$ cat config.mk
export PLATFORM = ihp-sg13g2
export DESIGN_NAME = jump_target_unit
export DESIGN_NICKNAME = d
export VERILOG_FILES = /design/src/rtl/jump_target_unit.sv
export SDC_FILE = /design/constraint.sdc
export NUM_CORES = 1
export LEC_CHECK = 0
export CORE_UTILIZATION = 38
export CTS_BUF_LIST = sg13g2_buf_4
export DETAILED_ROUTE_END_ITERATION = 8
export DONT_BUFFER_PORTS = 1
export SYNTH_ARGS = -nofsm -noshare
export SYNTH_HDL_FRONTEND = slang
export SYNTH_SLANG_ARGS = --single-unit
$ cat constraint.sdc
create_clock -name clk -period 5 [get_ports clk]
set_input_delay 0.5 -clock clk [delete_from_list [all_inputs] [get_ports clk]]
set_output_delay 0.5 -clock clk [all_outputs]
set_load 0.01 [all_outputs]
$ cat src/rtl/jump_target_unit.sv
// ============================================================================
// Module      : jump_target_unit
// Description : ID-stage control-transfer target generator (J / branch / JR)
//               with optional delay slot and a saturating redirect counter.
// Revision    : 1.0 - initial release
// ============================================================================
`default_nettype none

module jump_target_unit #(
    parameter int WORD_W     = 32,
    parameter int TARGET_W   = 26,
    parameter int IMM_W      = 16,
    parameter int SHIFT      = 2,
    parameter int DELAY_SLOT = 1,
    parameter int CNT_W      = 16
) (
    input  logic              clk,
    input  logic              rst_n,
    input  logic              in_valid,
    input  logic              stall,
    input  logic              flush,
    input  logic [1:0]        mode,
    input  logic              take,
    input  logic [WORD_W-1:0] pc_plus4,
    input  logic [TARGET_W-1:0] instr_index,
    input  logic [IMM_W-1:0]  imm,
    input  logic [WORD_W-1:0] rs_val,
    output logic              redirect,
    output logic [WORD_W-1:0] target,
    output logic              misalign,
    output logic              busy,
    output logic [CNT_W-1:0]  redirect_count
);

    localparam logic [1:0] c_MODE_J  = 2'b01;
    localparam logic [1:0] c_MODE_BR = 2'b10;
    localparam logic [1:0] c_MODE_JR = 2'b11;

    // Upper mask keeps the pc_plus4 region bits; empty when the field fills the word.
    localparam logic [WORD_W-1:0] c_UPPER_MASK =
        ~({WORD_W{1'b1}} >> (WORD_W - TARGET_W - SHIFT));
    localparam logic [WORD_W-1:0] c_ALIGN_MASK = ~({WORD_W{1'b1}} << SHIFT);
    localparam logic [CNT_W-1:0]  c_CNT_MAX    = {CNT_W{1'b1}};

    typedef enum logic [0:0] {
        ST_IDLE      = 1'b0,
        ST_WAIT_SLOT = 1'b1
    } state_t;

    state_t            r_state;
    state_t            w_state_n;
    logic [WORD_W-1:0] r_pend;
    logic [WORD_W-1:0] w_pend_n;
    logic [WORD_W-1:0] r_target;
    logic [WORD_W-1:0] w_target_n;
    logic              r_redirect;
    logic              w_redirect_n;
    logic              r_misalign;
    logic              w_misalign_n;
    logic [CNT_W-1:0]  r_count;

    logic              w_accept;
    logic [WORD_W-1:0] w_imm_ext;
    logic [WORD_W-1:0] w_j_target;
    logic [WORD_W-1:0] w_br_target;
    logic              w_jr_misaligned;

    assign w_accept        = in_valid & ~stall & ~flush;
    assign w_imm_ext       = WORD_W'($signed(imm));
    assign w_j_target      = (pc_plus4 & c_UPPER_MASK) | (WORD_W'(instr_index) << SHIFT);
    assign w_br_target     = pc_plus4 + (w_imm_ext << SHIFT);
    assign w_jr_misaligned = (rs_val & c_ALIGN_MASK) != '0;

    always_comb begin
        w_state_n    = r_state;
        w_pend_n     = r_pend;
        w_target_n   = r_target;
        w_redirect_n = 1'b0;
        w_misalign_n = 1'b0;

        if (flush) begin
            w_state_n = ST_IDLE;
            w_pend_n  = '0;
        end else begin
            case (r_state)
                ST_IDLE: begin
                    if (w_accept) begin
                        logic              v_xfer;
                        logic [WORD_W-1:0] v_tgt;
                        v_xfer = 1'b0;
                        v_tgt  = '0;
                        case (mode)
                            c_MODE_J: begin
                                v_xfer = 1'b1;
                                v_tgt  = w_j_target;
                            end
                            c_MODE_BR: begin
                                v_xfer = take;
                                v_tgt  = w_br_target;
                            end
                            c_MODE_JR: begin
                                v_xfer       = ~w_jr_misaligned;
                                w_misalign_n = w_jr_misaligned;
                                v_tgt        = rs_val;
                            end
                            default: ;
                        endcase
                        if (v_xfer) begin
                            if (DELAY_SLOT == 0) begin
                                w_redirect_n = 1'b1;
                                w_target_n   = v_tgt;
                            end else begin
                                w_pend_n  = v_tgt;
                                w_state_n = ST_WAIT_SLOT;
                            end
                        end
                    end
                end
                ST_WAIT_SLOT: begin
                    // Any accepted instruction here is the delay slot; its own mode is dropped.
                    if (w_accept) begin
                        w_redirect_n = 1'b1;
                        w_target_n   = r_pend;
                        w_state_n    = ST_IDLE;
                    end
                end
                default: w_state_n = ST_IDLE;
            endcase
        end
    end

    always_ff @(posedge clk or negedge rst_n) begin
        if (!rst_n) begin
            r_state    <= ST_IDLE;
            r_pend     <= '0;
            r_target   <= '0;
            r_redirect <= 1'b0;
            r_misalign <= 1'b0;
            r_count    <= '0;
        end else begin
            r_state    <= w_state_n;
            r_pend     <= w_pend_n;
            r_target   <= w_target_n;
            r_redirect <= w_redirect_n;
            r_misalign <= w_misalign_n;
            if (w_redirect_n && (r_count != c_CNT_MAX)) begin
                r_count <= r_count + CNT_W'(1);
            end
        end
    end

    assign redirect       = r_redirect;
    assign target         = r_target;
    assign misalign       = r_misalign;
    assign busy           = (r_state == ST_WAIT_SLOT);
    assign redirect_count = r_count;

endmodule

`default_nettype wire

# [Yosys cells after proc, flatten, opt, wreduce, memory -nomap -nowiden]
# Index checks and enable logic that the tools add are counted.
[totals] reg_bits=83 in_bits=114 out_inout_bits=51 word_cells=47
[op_classes] add_sub_neg=2 n_eq_ne=5 n_mux=21 n_bitwise=7 reduce_logical=6
[op_table] op="two-way mux 32 bit" n=4
[op_table] op="case mux 32 bit (3 select lines)" n=1
[op_table] op="adder 32 bit" n=1
[op_table] op="OR 32 x 28 -> 32 bit" n=1
[op_table] op="nonzero test 32 bit" n=1
[op_table] op="adder 16 x 1 -> 16 bit (second input constant)" n=1
[op_table] op="!= test 16 bit (second input constant)" n=1
[op_table] op="two-way mux 1 bit" n=14
[op_table] op="AND reduction 3 bit" n=2
[op_table] op="== test 2 bit (second input constant)" n=2
[op_table] op="inverter 1 bit" n=4
[op_table] op="nonzero test 2 bit" n=2
[op_table] op="case mux 1 bit (3 select lines)" n=1
[op_table] op="bitwise AND 1 bit" n=2
[op_table] op="== test 2 x 1 -> 1 bit (second input constant)" n=1
[op_table] op="!= test 2 bit (second input constant)" n=1
[op_table] op="case mux 1 bit (2 select lines)" n=1
[op_table] op="logical AND 1 bit" n=1

# [Logic depth before layout (Yosys ltp)]
# Gate-level depths: netlist of the first run.
[depth] word_depth=10 depth_mapped=12 depth_no_buf=9

# [Worst setup path before layout of the first run]
# OpenSTA, ideal clock, no wires.
[synth_timing] kind="input to register" start="input pc_plus4[13]" end="register r_pend[25]" setup_ps=119 arrival_ps=1812 required_time_ps=4881 setup_slack_ps=3069 cell_stages=11 n_path_buf=2 cell_sequence="buf_4 -> xnor2_1 -> nor4_1 -> nand2_1 -> nor4_2 -> or3_1 -> buf_2 -> mux2_1 -> mux2_1 -> a21oi_1 -> a21o_1"
[synth_via] elab_chain_len=6
[synth_lines] element="start: declaration" line="24" text="input logic [WORD_W-1:0] pc_plus4,"
[synth_lines] element="adder 32 bit" line="71" text="assign w_br_target = pc_plus4 + (w_imm_ext << SHIFT);"
[synth_lines] element="case mux 32 bit (3 select lines)" line="92" text="case (mode)"
[synth_lines] element="two-way mux 32 bit" line="108" text="if (v_xfer) begin"
[synth_lines] element="two-way mux 32 bit" line="87" text="if (w_accept) begin"
[synth_lines] element="two-way mux 32 bit" line="85" text="case (r_state)"
[synth_lines] element="two-way mux 32 bit" line="81" text="if (flush) begin"
[synth_lines] element="end signal: assignment" line="142" text="r_pend <= w_pend_n;"
[synth_lines] element="end: declaration" line="52" text="logic [WORD_W-1:0] r_pend;"
# No other way between the ends. The select of a mux whose other input is x is not followed.
# A chain may end at the register's enable or synchronous reset.

# [Final worst setup path of the first run]
[layout_timing] start="input imm[3]" end="register r_pend[24]"
[layout_via] elab_chain_len=6
[layout_lines] element="start: declaration" line="26" text="input logic [IMM_W-1:0] imm,"
[layout_lines] element="adder 32 bit" line="71"
[layout_lines] element="case mux 32 bit (3 select lines)" line="92"
[layout_lines] element="two-way mux 32 bit" line="108"
[layout_lines] element="two-way mux 32 bit" line="87"
[layout_lines] element="two-way mux 32 bit" line="85"
[layout_lines] element="two-way mux 32 bit" line="81"
# No other way between the ends. The select of a mux whose other input is x is not followed.

==> qor.csv, run 1 <==
stage,metric,value,unit
drt,DRC viols,0,
clock_tree,Max clock buf depth,2,
logic_synthesis,share of the synthesized area in the top cell type,40.0,%
logic_synthesis,Most used DFF post-synth,dfrbpq_1,
clock_tree,H-Tree Depth,4,
placed_design,placed inst area,9830,sq um
job,Max Cap Viol,0,
timing,unrepaired setup endpoints after global routing,no,
clock_tree,post-CTS sizing,0,
timing,TNS Setup,0,ns
die,initial core utilization,39.2,%
power,total power,1.34,mW
drt,post-route ant nets,0,
final_layout,Finished Core Util,39.2,%
drt,Metal4 WL post-DR,785,um
grt,global-route usage over all layers,7.86,%
grt,initial antenna violation count,0,
die,FP Rows,42,
die,die height,199,um
logic_synthesis,Synth Warn #,1,
timing,minimum clock period,1.96,ns
logic_synthesis,register area share after synthesis,40.0,%
final_layout,Final #Nets,761,
logic_synthesis,syn nets,780,
timing,crit share post-route,39.1,%
clock_tree,CTS tree,built,
drt,routed wl Metal3,10300,um
clock_tree,CTS root buf,buf_4,
drt,first drt pass iteration count,5,
clock_tree,clock sinks,83,
setup_path,Crit Path Class,in -> reg,
die,die area,39400,sq um
logic_synthesis,Yosys cell types,30,
logic_synthesis,commonest cells in the netlist,"dfrbpq_1, o21ai_1, nor2_1",
logic_synthesis,"count leader, synth",dfrbpq_1,
logic_synthesis,top cell type by total area after synthesis,dfrbpq_1,
setup_path,CP max FO,6,
logic_synthesis,Cells after Synth,666,
die,Die X,199,um
die,core area,25900,sq um
final_layout,Synth-to-Final Area Change,-0.197,%
die,tap cells,0,
timing,Clock Skews,0.00854,ns
grt,pin count of the biggest net entering global routing,84,
timing,max-fanout violation count,1,
clock_tree,Post-CTS Setup Bufs,0,
run_status,failing checks,max-fanout violations,
power,Peak VDD IR,3.04,mV
grt,first-pass GRT wire length,34600,um
timing,slew margin rel.,85.3,%
placed_design,Placer Congestion,0.500,
logic_synthesis,#FFs+latches synth,83,
clock_tree,CTS Hold Bufs,0,
clock_tree,Worst-path clk slew,0.04,ns
setup_path,worst reg2reg startpoint,busy,
placed_design,DPL Wire Length,19200,um
logic_synthesis,synth top area cells,"dfrbpq_1, mux2_1, o21ai_1",
clock_tree,Worst-Skew Late Latency,0.29,ns
timing,Least-Margin Pin Slew,0.370,ns
timing,"Slew Viols, Final",0,
placed_design,I/O Buffers,0,
final_layout,fraction of layout cells with a size suffix above 1,2.89,%
logic_synthesis,Mapped Avg Cell Area,15.3,sq um
hold_path,hold_sp,r_pend[1],
run_status,status,"finished, violations left",
clock_tree,TritonCTS Buffers,17,
drt,DRT Metal2 WL,12600,um
drt,drt wl/cell,35.9,um
setup_path,Worst setup EP type,register,
setup_path,CP startpoint kind,primary input,
hold_path,worst min-delay path category,reg -> reg,
logic_synthesis,mapped cell area,10200,sq um
drt,DR iter-0 viols,287,
drt,Vias,4673,
grt,number of global-route vias before repair,4693,
die,io pins,165,
setup_path,"Req. time, crit path",5.17,ns
grt,GRT overflow,0,
final_layout,final instance area,10100,sq um
power,power density cells,132,nW/um^2
timing,Final setup violation count,0,
drt,Vias per Instance,7.10,
drt,DRT Wirelength,23600,um
setup_path,Worst Setup SP,imm[3],
timing,Fin. Hold Viols,0,
final_layout,n_diodes,0,
power,Leak,1020,nW
timing,FMAX,511,MHz
setup_path,Critical Path AT,2.13,ns
-- flip-flops by register name (all words and copies together), names as in the netlist --
signal	flops
target	32
redirect	1
r_pend	32
busy	1
misalign	1
redirect_count	16
-- per-layer routing --
metal   vias to the layer above  part of all wire (%)  track usage [%]
Metal1                     2382                     -                -
Metal2                     2147                    53             19.9
Metal3                      144                    43             12.2
Metal4                        0                   3.3            0.112
Metal5                        -                     0                0
-- kinds of logic after synthesis --
family / after synthesis / share of synthesized area, %
simple gates: 279 / 25.5
compound gates: 133 / 13.3
flops: 83 / 40.0
buf+inv: 72 / 5.48
xor+xnor: 52 / 7.43
mux: 47 / 8.39
-- placed cells by master (no fill, tap or decap), drive strengths merged --
| master | count |
|---|---|
| nor3 | 21 |
| a22oi | 28 |
| nand4 | 12 |
| and4 | 3 |
| dfrbpq | 83 |
| nand2b | 15 |
| nand3b | 24 |
| nor2b | 13 |
| xnor2 | 36 |
| and3 | 12 |
| a221oi | 12 |
| buf | 36 |
| or4 | 2 |
| a21o | 7 |
| o21ai | 63 |
| mux2 | 47 |
| or3 | 6 |
| nor4 | 11 |
| a21oi | 23 |
| or2 | 5 |
| nand2 | 50 |
| nor2 | 53 |
| xor2 | 16 |
| inv | 28 |
| nand3 | 30 |
| and2 | 22 |
-- metrics by stage --
stage	worst slack (ns)	hold slack (ns)	instances
5_1_grt	2.94	0.304	658
3_5_place_dp	2.78	0.286	628
3_3_place_gp	2.82	0.283	628
2_1_floorplan	3.07	0.272	666
6_report	3.04	0.299	658
4_1_cts	3.08	0.300	658
-- critical path, stage by stage --
cell	delay, ns
nor2_1	0.03
nor4_2	0.26
o21ai_1	0.18
a221oi_1	0.36
nand4_1	0.21
and3_1	0.18
a21o_1	0.17
or4_1	0.19
nand3_1	0.04
-- power breakdown --
group / internal [mW] / switching (mW) / total [mW]
registers: 0.921 / 0.0131 / 0.934
clock network: 0.132 / 0.149 / 0.282
logic: 0.0563 / 0.0673 / 0.124
total: 1.11 / 0.230 / 1.34
-- cell type report --
type / instances / area (sq um)
Fill cell: 1644 / 15800
Clock inverter: 13 / 70.8
Clock buffer: 17 / 247
Inverter: 15 / 81.6
Sequential cell: 83 / 4070
Multi-Input combinational cell: 511 / 5540
Timing Repair Buffer: 19 / 138
-- final timing paths --
path | endpoint | slack (ns) | depth (start not counted)
max in group asynchronous | target[30] | 4.63 | 0
min in group asynchronous | r_pend[3] | 0.31 | 0
hold / removal | r_pend[1] | 0.30 | 2
setup reg to reg | redirect_count[8] | 3.34 | 7
hold reg to reg | r_pend[1] | 0.30 | 2
setup / recovery | r_pend[24] | 3.04 | 9
Note: power is estimated with default switching activity, not from simulation.
==> run 2, diff against run 1 <==
--- a/config.mk
+++ b/config.mk
@@ -5,6 +5,7 @@
 export SDC_FILE = /design/constraint.sdc
 export NUM_CORES = 1
 export LEC_CHECK = 0
+export ABC_AREA = 1
 export CORE_UTILIZATION = 38
 export CTS_BUF_LIST = sg13g2_buf_4
 export DETAILED_ROUTE_END_ITERATION = 8
==> constraint.sdc (replaced) <==
create_clock -name clk -period 2 [get_ports clk]
set_input_delay 0.2 -clock clk [delete_from_list [all_inputs] [get_ports clk]]
set_output_delay 0.2 -clock clk [all_outputs]
set_load 0.01 [all_outputs]
==> qor.csv, run 2 <==
stage,metric,value,unit,change
job,Max Cap Viol,0,,unchanged
drt,Vias,4612,,-1.3%
clock_tree,H-Tree Depth,4,,unchanged
setup_path,CP startpoint kind,register,,
final_layout,final instance area,10200,sq um,+0.13%
logic_synthesis,mapped cell area,9300,sq um,-8.5%
setup_path,worst path bufs/invs,6,,+6
placed_design,Placed Cells,727,,+16%
setup_path,Crit Path Class,reg -> reg,,
logic_synthesis,syn nets,792,,+1.5%
grt,pin count of the biggest net entering global routing,84,,unchanged
final_layout,Final #Nets,875,,+15%
placed_design,placed inst area,9590,sq um,-2.4%
grt,initial antenna violation count,0,,unchanged
die,die area,36700,sq um,-7.0%
clock_tree,Worst-Skew Late Latency,0.30,ns,about the same
drt,first drt pass iteration count,5,,unchanged
setup_path,Worst path top cell family by delay,simple AND/OR/NAND/NOR gates,,
timing,hold slack,0.00753,ns,-0.292 ns
final_layout,n_diodes,0,,unchanged
final_layout,Fillers,1508,,-8.3%
hold_path,worst min-delay path category,in -> async,,
power,power density cells,387,nW/um^2,+190%
logic_synthesis,Cells after Synth,678,,+1.8%
timing,Clock Skews,0.00655,ns,-0.00200 ns
run_status,status,"finished, violations left",,
timing,TNS Setup,0,ns,unchanged
timing,crit share post-route,97.1,%,
power,Peak VDD IR,6.69,mV,+120%
logic_synthesis,"count leader, synth",inv_1,,
drt,drt wl/cell,27.6,um,-23%
grt,GRT overflow,0,,unchanged
final_layout,fraction of layout cells with a size suffix above 1,11.8,%,+8.9 points
drt,DR iter-0 viols,298,,+3.8%
die,tap cells,0,,unchanged
timing,slew margin rel.,81.0,%,-4.2 points
run_status,failing checks,max-fanout violations,,
drt,DRC viols,0,,unchanged
setup_path,CP cell instances,inv_2 -> nor3_2 -> and2_1 -> nand2_2 -> nor2_2 -> nand2_2 -> nor2_2 -> inv_2 -> nor2_2 -> and2_1 -> nand2_2 -> inv_2 -> nand2_2 -> nor2_2 -> and2_1 -> inv_2 -> nor2_2 -> inv_2 -> nand2_2 -> nand2_2 -> buf_8 -> nand2_1 -> xnor2_1,,
die,initial core utilization,38.5,%,-0.75 points
timing,Least-Margin Pin Slew,0.475,ns,+0.105 ns
timing,Final setup violation count,0,,unchanged
placed_design,I/O Buffers,0,,unchanged
die,core area,24200,sq um,-6.7%
final_layout,footprint of the multi-input gates,4510,sq um,-19%
setup_path,Reg2Reg Depth,23,,+16
drt,post-route ant nets,0,,unchanged
logic_synthesis,Most used DFF post-synth,dfrbpq_1,,
setup_path,Most common cell on crit path,nand2_2,,
die,die height,191,um,-3.6%
timing,Fin. Hold Viols,0,,unchanged
final_layout,"most common cell after layout, fill and taps aside",inv_1,,
setup_path,reg2reg setup slack,0.06,ns,-3.28 ns
setup_path,Critical Path AT,2.12,ns,about the same
clock_tree,TritonCTS Buffers,17,,unchanged
setup_path,worst reg2reg startpoint,redirect_count[0],,
setup_path,Worst path max stage delay,0.19,ns,-0.17 ns
placed_design,Placer Congestion,0.596,,+19%
logic_synthesis,register area share after synthesis,43.7,%,+3.7 points
final_layout,Synth-to-Final Area Change,9.18,%,
timing,max-fanout violation count,1,,unchanged
power,total power,3.93,mW,+190%
timing,FMAX,515,MHz,
grt,global-route usage over all layers,7.80,%,-0.062 points
clock_tree,Worst-path clk slew,0.05,ns,about the same
final_layout,Storage cell area,4070,sq um,about the same
placed_design,DPL Wire Length,17300,um,-9.7%
clock_tree,CTS root buf,buf_4,,
die,io pins,165,,unchanged
drt,Vias per Instance,5.97,,-16%
setup_path,Critical Path Slowest Stage Cell,dfrbpq_1,,
die,FP Rows,41,,-2.4%
grt,number of global-route vias before repair,4666,,-0.58%
timing,"Slew Viols, Final",0,,unchanged
setup_path,Reg-to-Reg End,redirect_count[10],,
timing,minimum clock period,1.94,ns,
logic_synthesis,#FFs+latches synth,83,,unchanged
grt,first-pass GRT wire length,32200,um,-6.9%
power,Leak,915,nW,-10%
logic_synthesis,Yosys cell types,29,,-3.3%
die,Die X,191,um,-3.6%
setup_path,"Req. time, crit path",2.18,ns,-2.99 ns
final_layout,final cell count without fillers,772,,+17%
timing,unrepaired setup endpoints after global routing,yes,,
clock_tree,clock sinks,83,,unchanged
drt,DRT Wirelength,21300,um,-10%
logic_synthesis,Mapped Avg Cell Area,13.7,sq um,-10%
logic_synthesis,Synth Warn #,1,,unchanged
clock_tree,Max clock buf depth,2,,unchanged
logic_synthesis,commonest cells in the netlist,"inv_1, dfrbpq_1, nor2_1",,
logic_synthesis,synth top area cells,"dfrbpq_1, nor2_1, inv_1",,
logic_synthesis,share of the synthesized area in the top cell type,43.7,%,+3.7 points
setup_path,Worst setup EP type,register,,
clock_tree,CTS tree,built,,
final_layout,"commonest non-fill, non-tap cells in the layout","inv_1, buf_1, dfrbpq_1",,
logic_synthesis,top cell type by total area after synthesis,dfrbpq_1,,
setup_path,CP max FO,4,,-2
run 2: cell count changes after synthesis, sizes merged, moves of 17 or more:
| cell | before | now |
|---|---|---|
| a21o | 7 | 28 |
| buf | 57 | 26 |
| nand3b | 24 | 5 |
| inv | 15 | 99 |
| xnor2 | 36 | 11 |
| nand2 | 50 | 105 |
| a21oi | 23 | 51 |
| mux2 | 47 | 4 |
| nor3 | 21 | 4 |
| nor2 | 53 | 82 |
| nand3 | 30 | 50 |
run 2: what timing repair did:
item | CTS | global route
hold endpoints to repair | 0 | 1
hold buffers | 0 | 1
pin swaps | 0 | 8
gates resized for setup | 5 | 28
setup endpoints to repair | 13 | 17
setup buffers | 2 | 12
run 2: power breakdown:
part	total (mW)	switching [mW]	internal [mW]
Combinational	0.528	0.310	0.218
Clock	0.725	0.394	0.329
Sequential	2.68	0.140	2.54
run 2: area by class of cell:
cell class | count | area share (%)
repair buffers | 91 | 6.97
multi-input cells | 469 | 44.4
clock buffers | 17 | 2.43
clock inverters | 13 | 0.697
flip-flops and latches | 83 | 40.0
inverters | 99 | 5.48
run 2: logic make-up (layout without fill, tap and decap cells):
kind of cell    after synthesis  count (layout)  share of synthesized area, %
compound gates              165             165                          17.9
xor+xnor                     25              25                          3.90
buf+inv                     126             220                          8.76
flops                        83              83                          43.7
mux                           4               4                         0.780
simple gates                275             275                          25.0
run 2: worst max-delay path by stage:
stage | from | endpoint | slack, ns | cells after the start
finish | redirect_count[0] | redirect_count[10] | 0.06 | 23
global route | redirect_count[2] | redirect_count[10] | -0.09 | 23
CTS | redirect_count[1] | redirect_count[2] | 0.003 | 24
detailed placement | pc_plus4[2] | r_pend[31] | -0.19 | 29
global placement | pc_plus4[2] | r_pend[31] | -0.13 | 28
floorplan | pc_plus4[2] | r_pend[31] | 0.06 | 29
run 2: metal layers:
metal | share of wire (%) | wire length (um) | vias up | global-route usage [%]
Metal1 | - | - | 2462 | -
Metal4 | 2.4 | 511 | 4 | 0.0975
Metal2 | 50 | 10600 | 2041 | 18.4
Metal3 | 48 | 10200 | 105 | 13.2
Metal5 | 0.11 | 24 | - | 0
run 2: stage by stage:
| step | setup WS (ns) | utilization, % |
|---|---|---|
| CTS | 0.00323 | 41.1 |
| floorplan | 0.0631 | - |
| global route | -0.0869 | 42.0 |
| finish | 0.0579 | 42.0 |
| detailed placement | -0.193 | 39.7 |
| global placement | -0.125 | 39.7 |
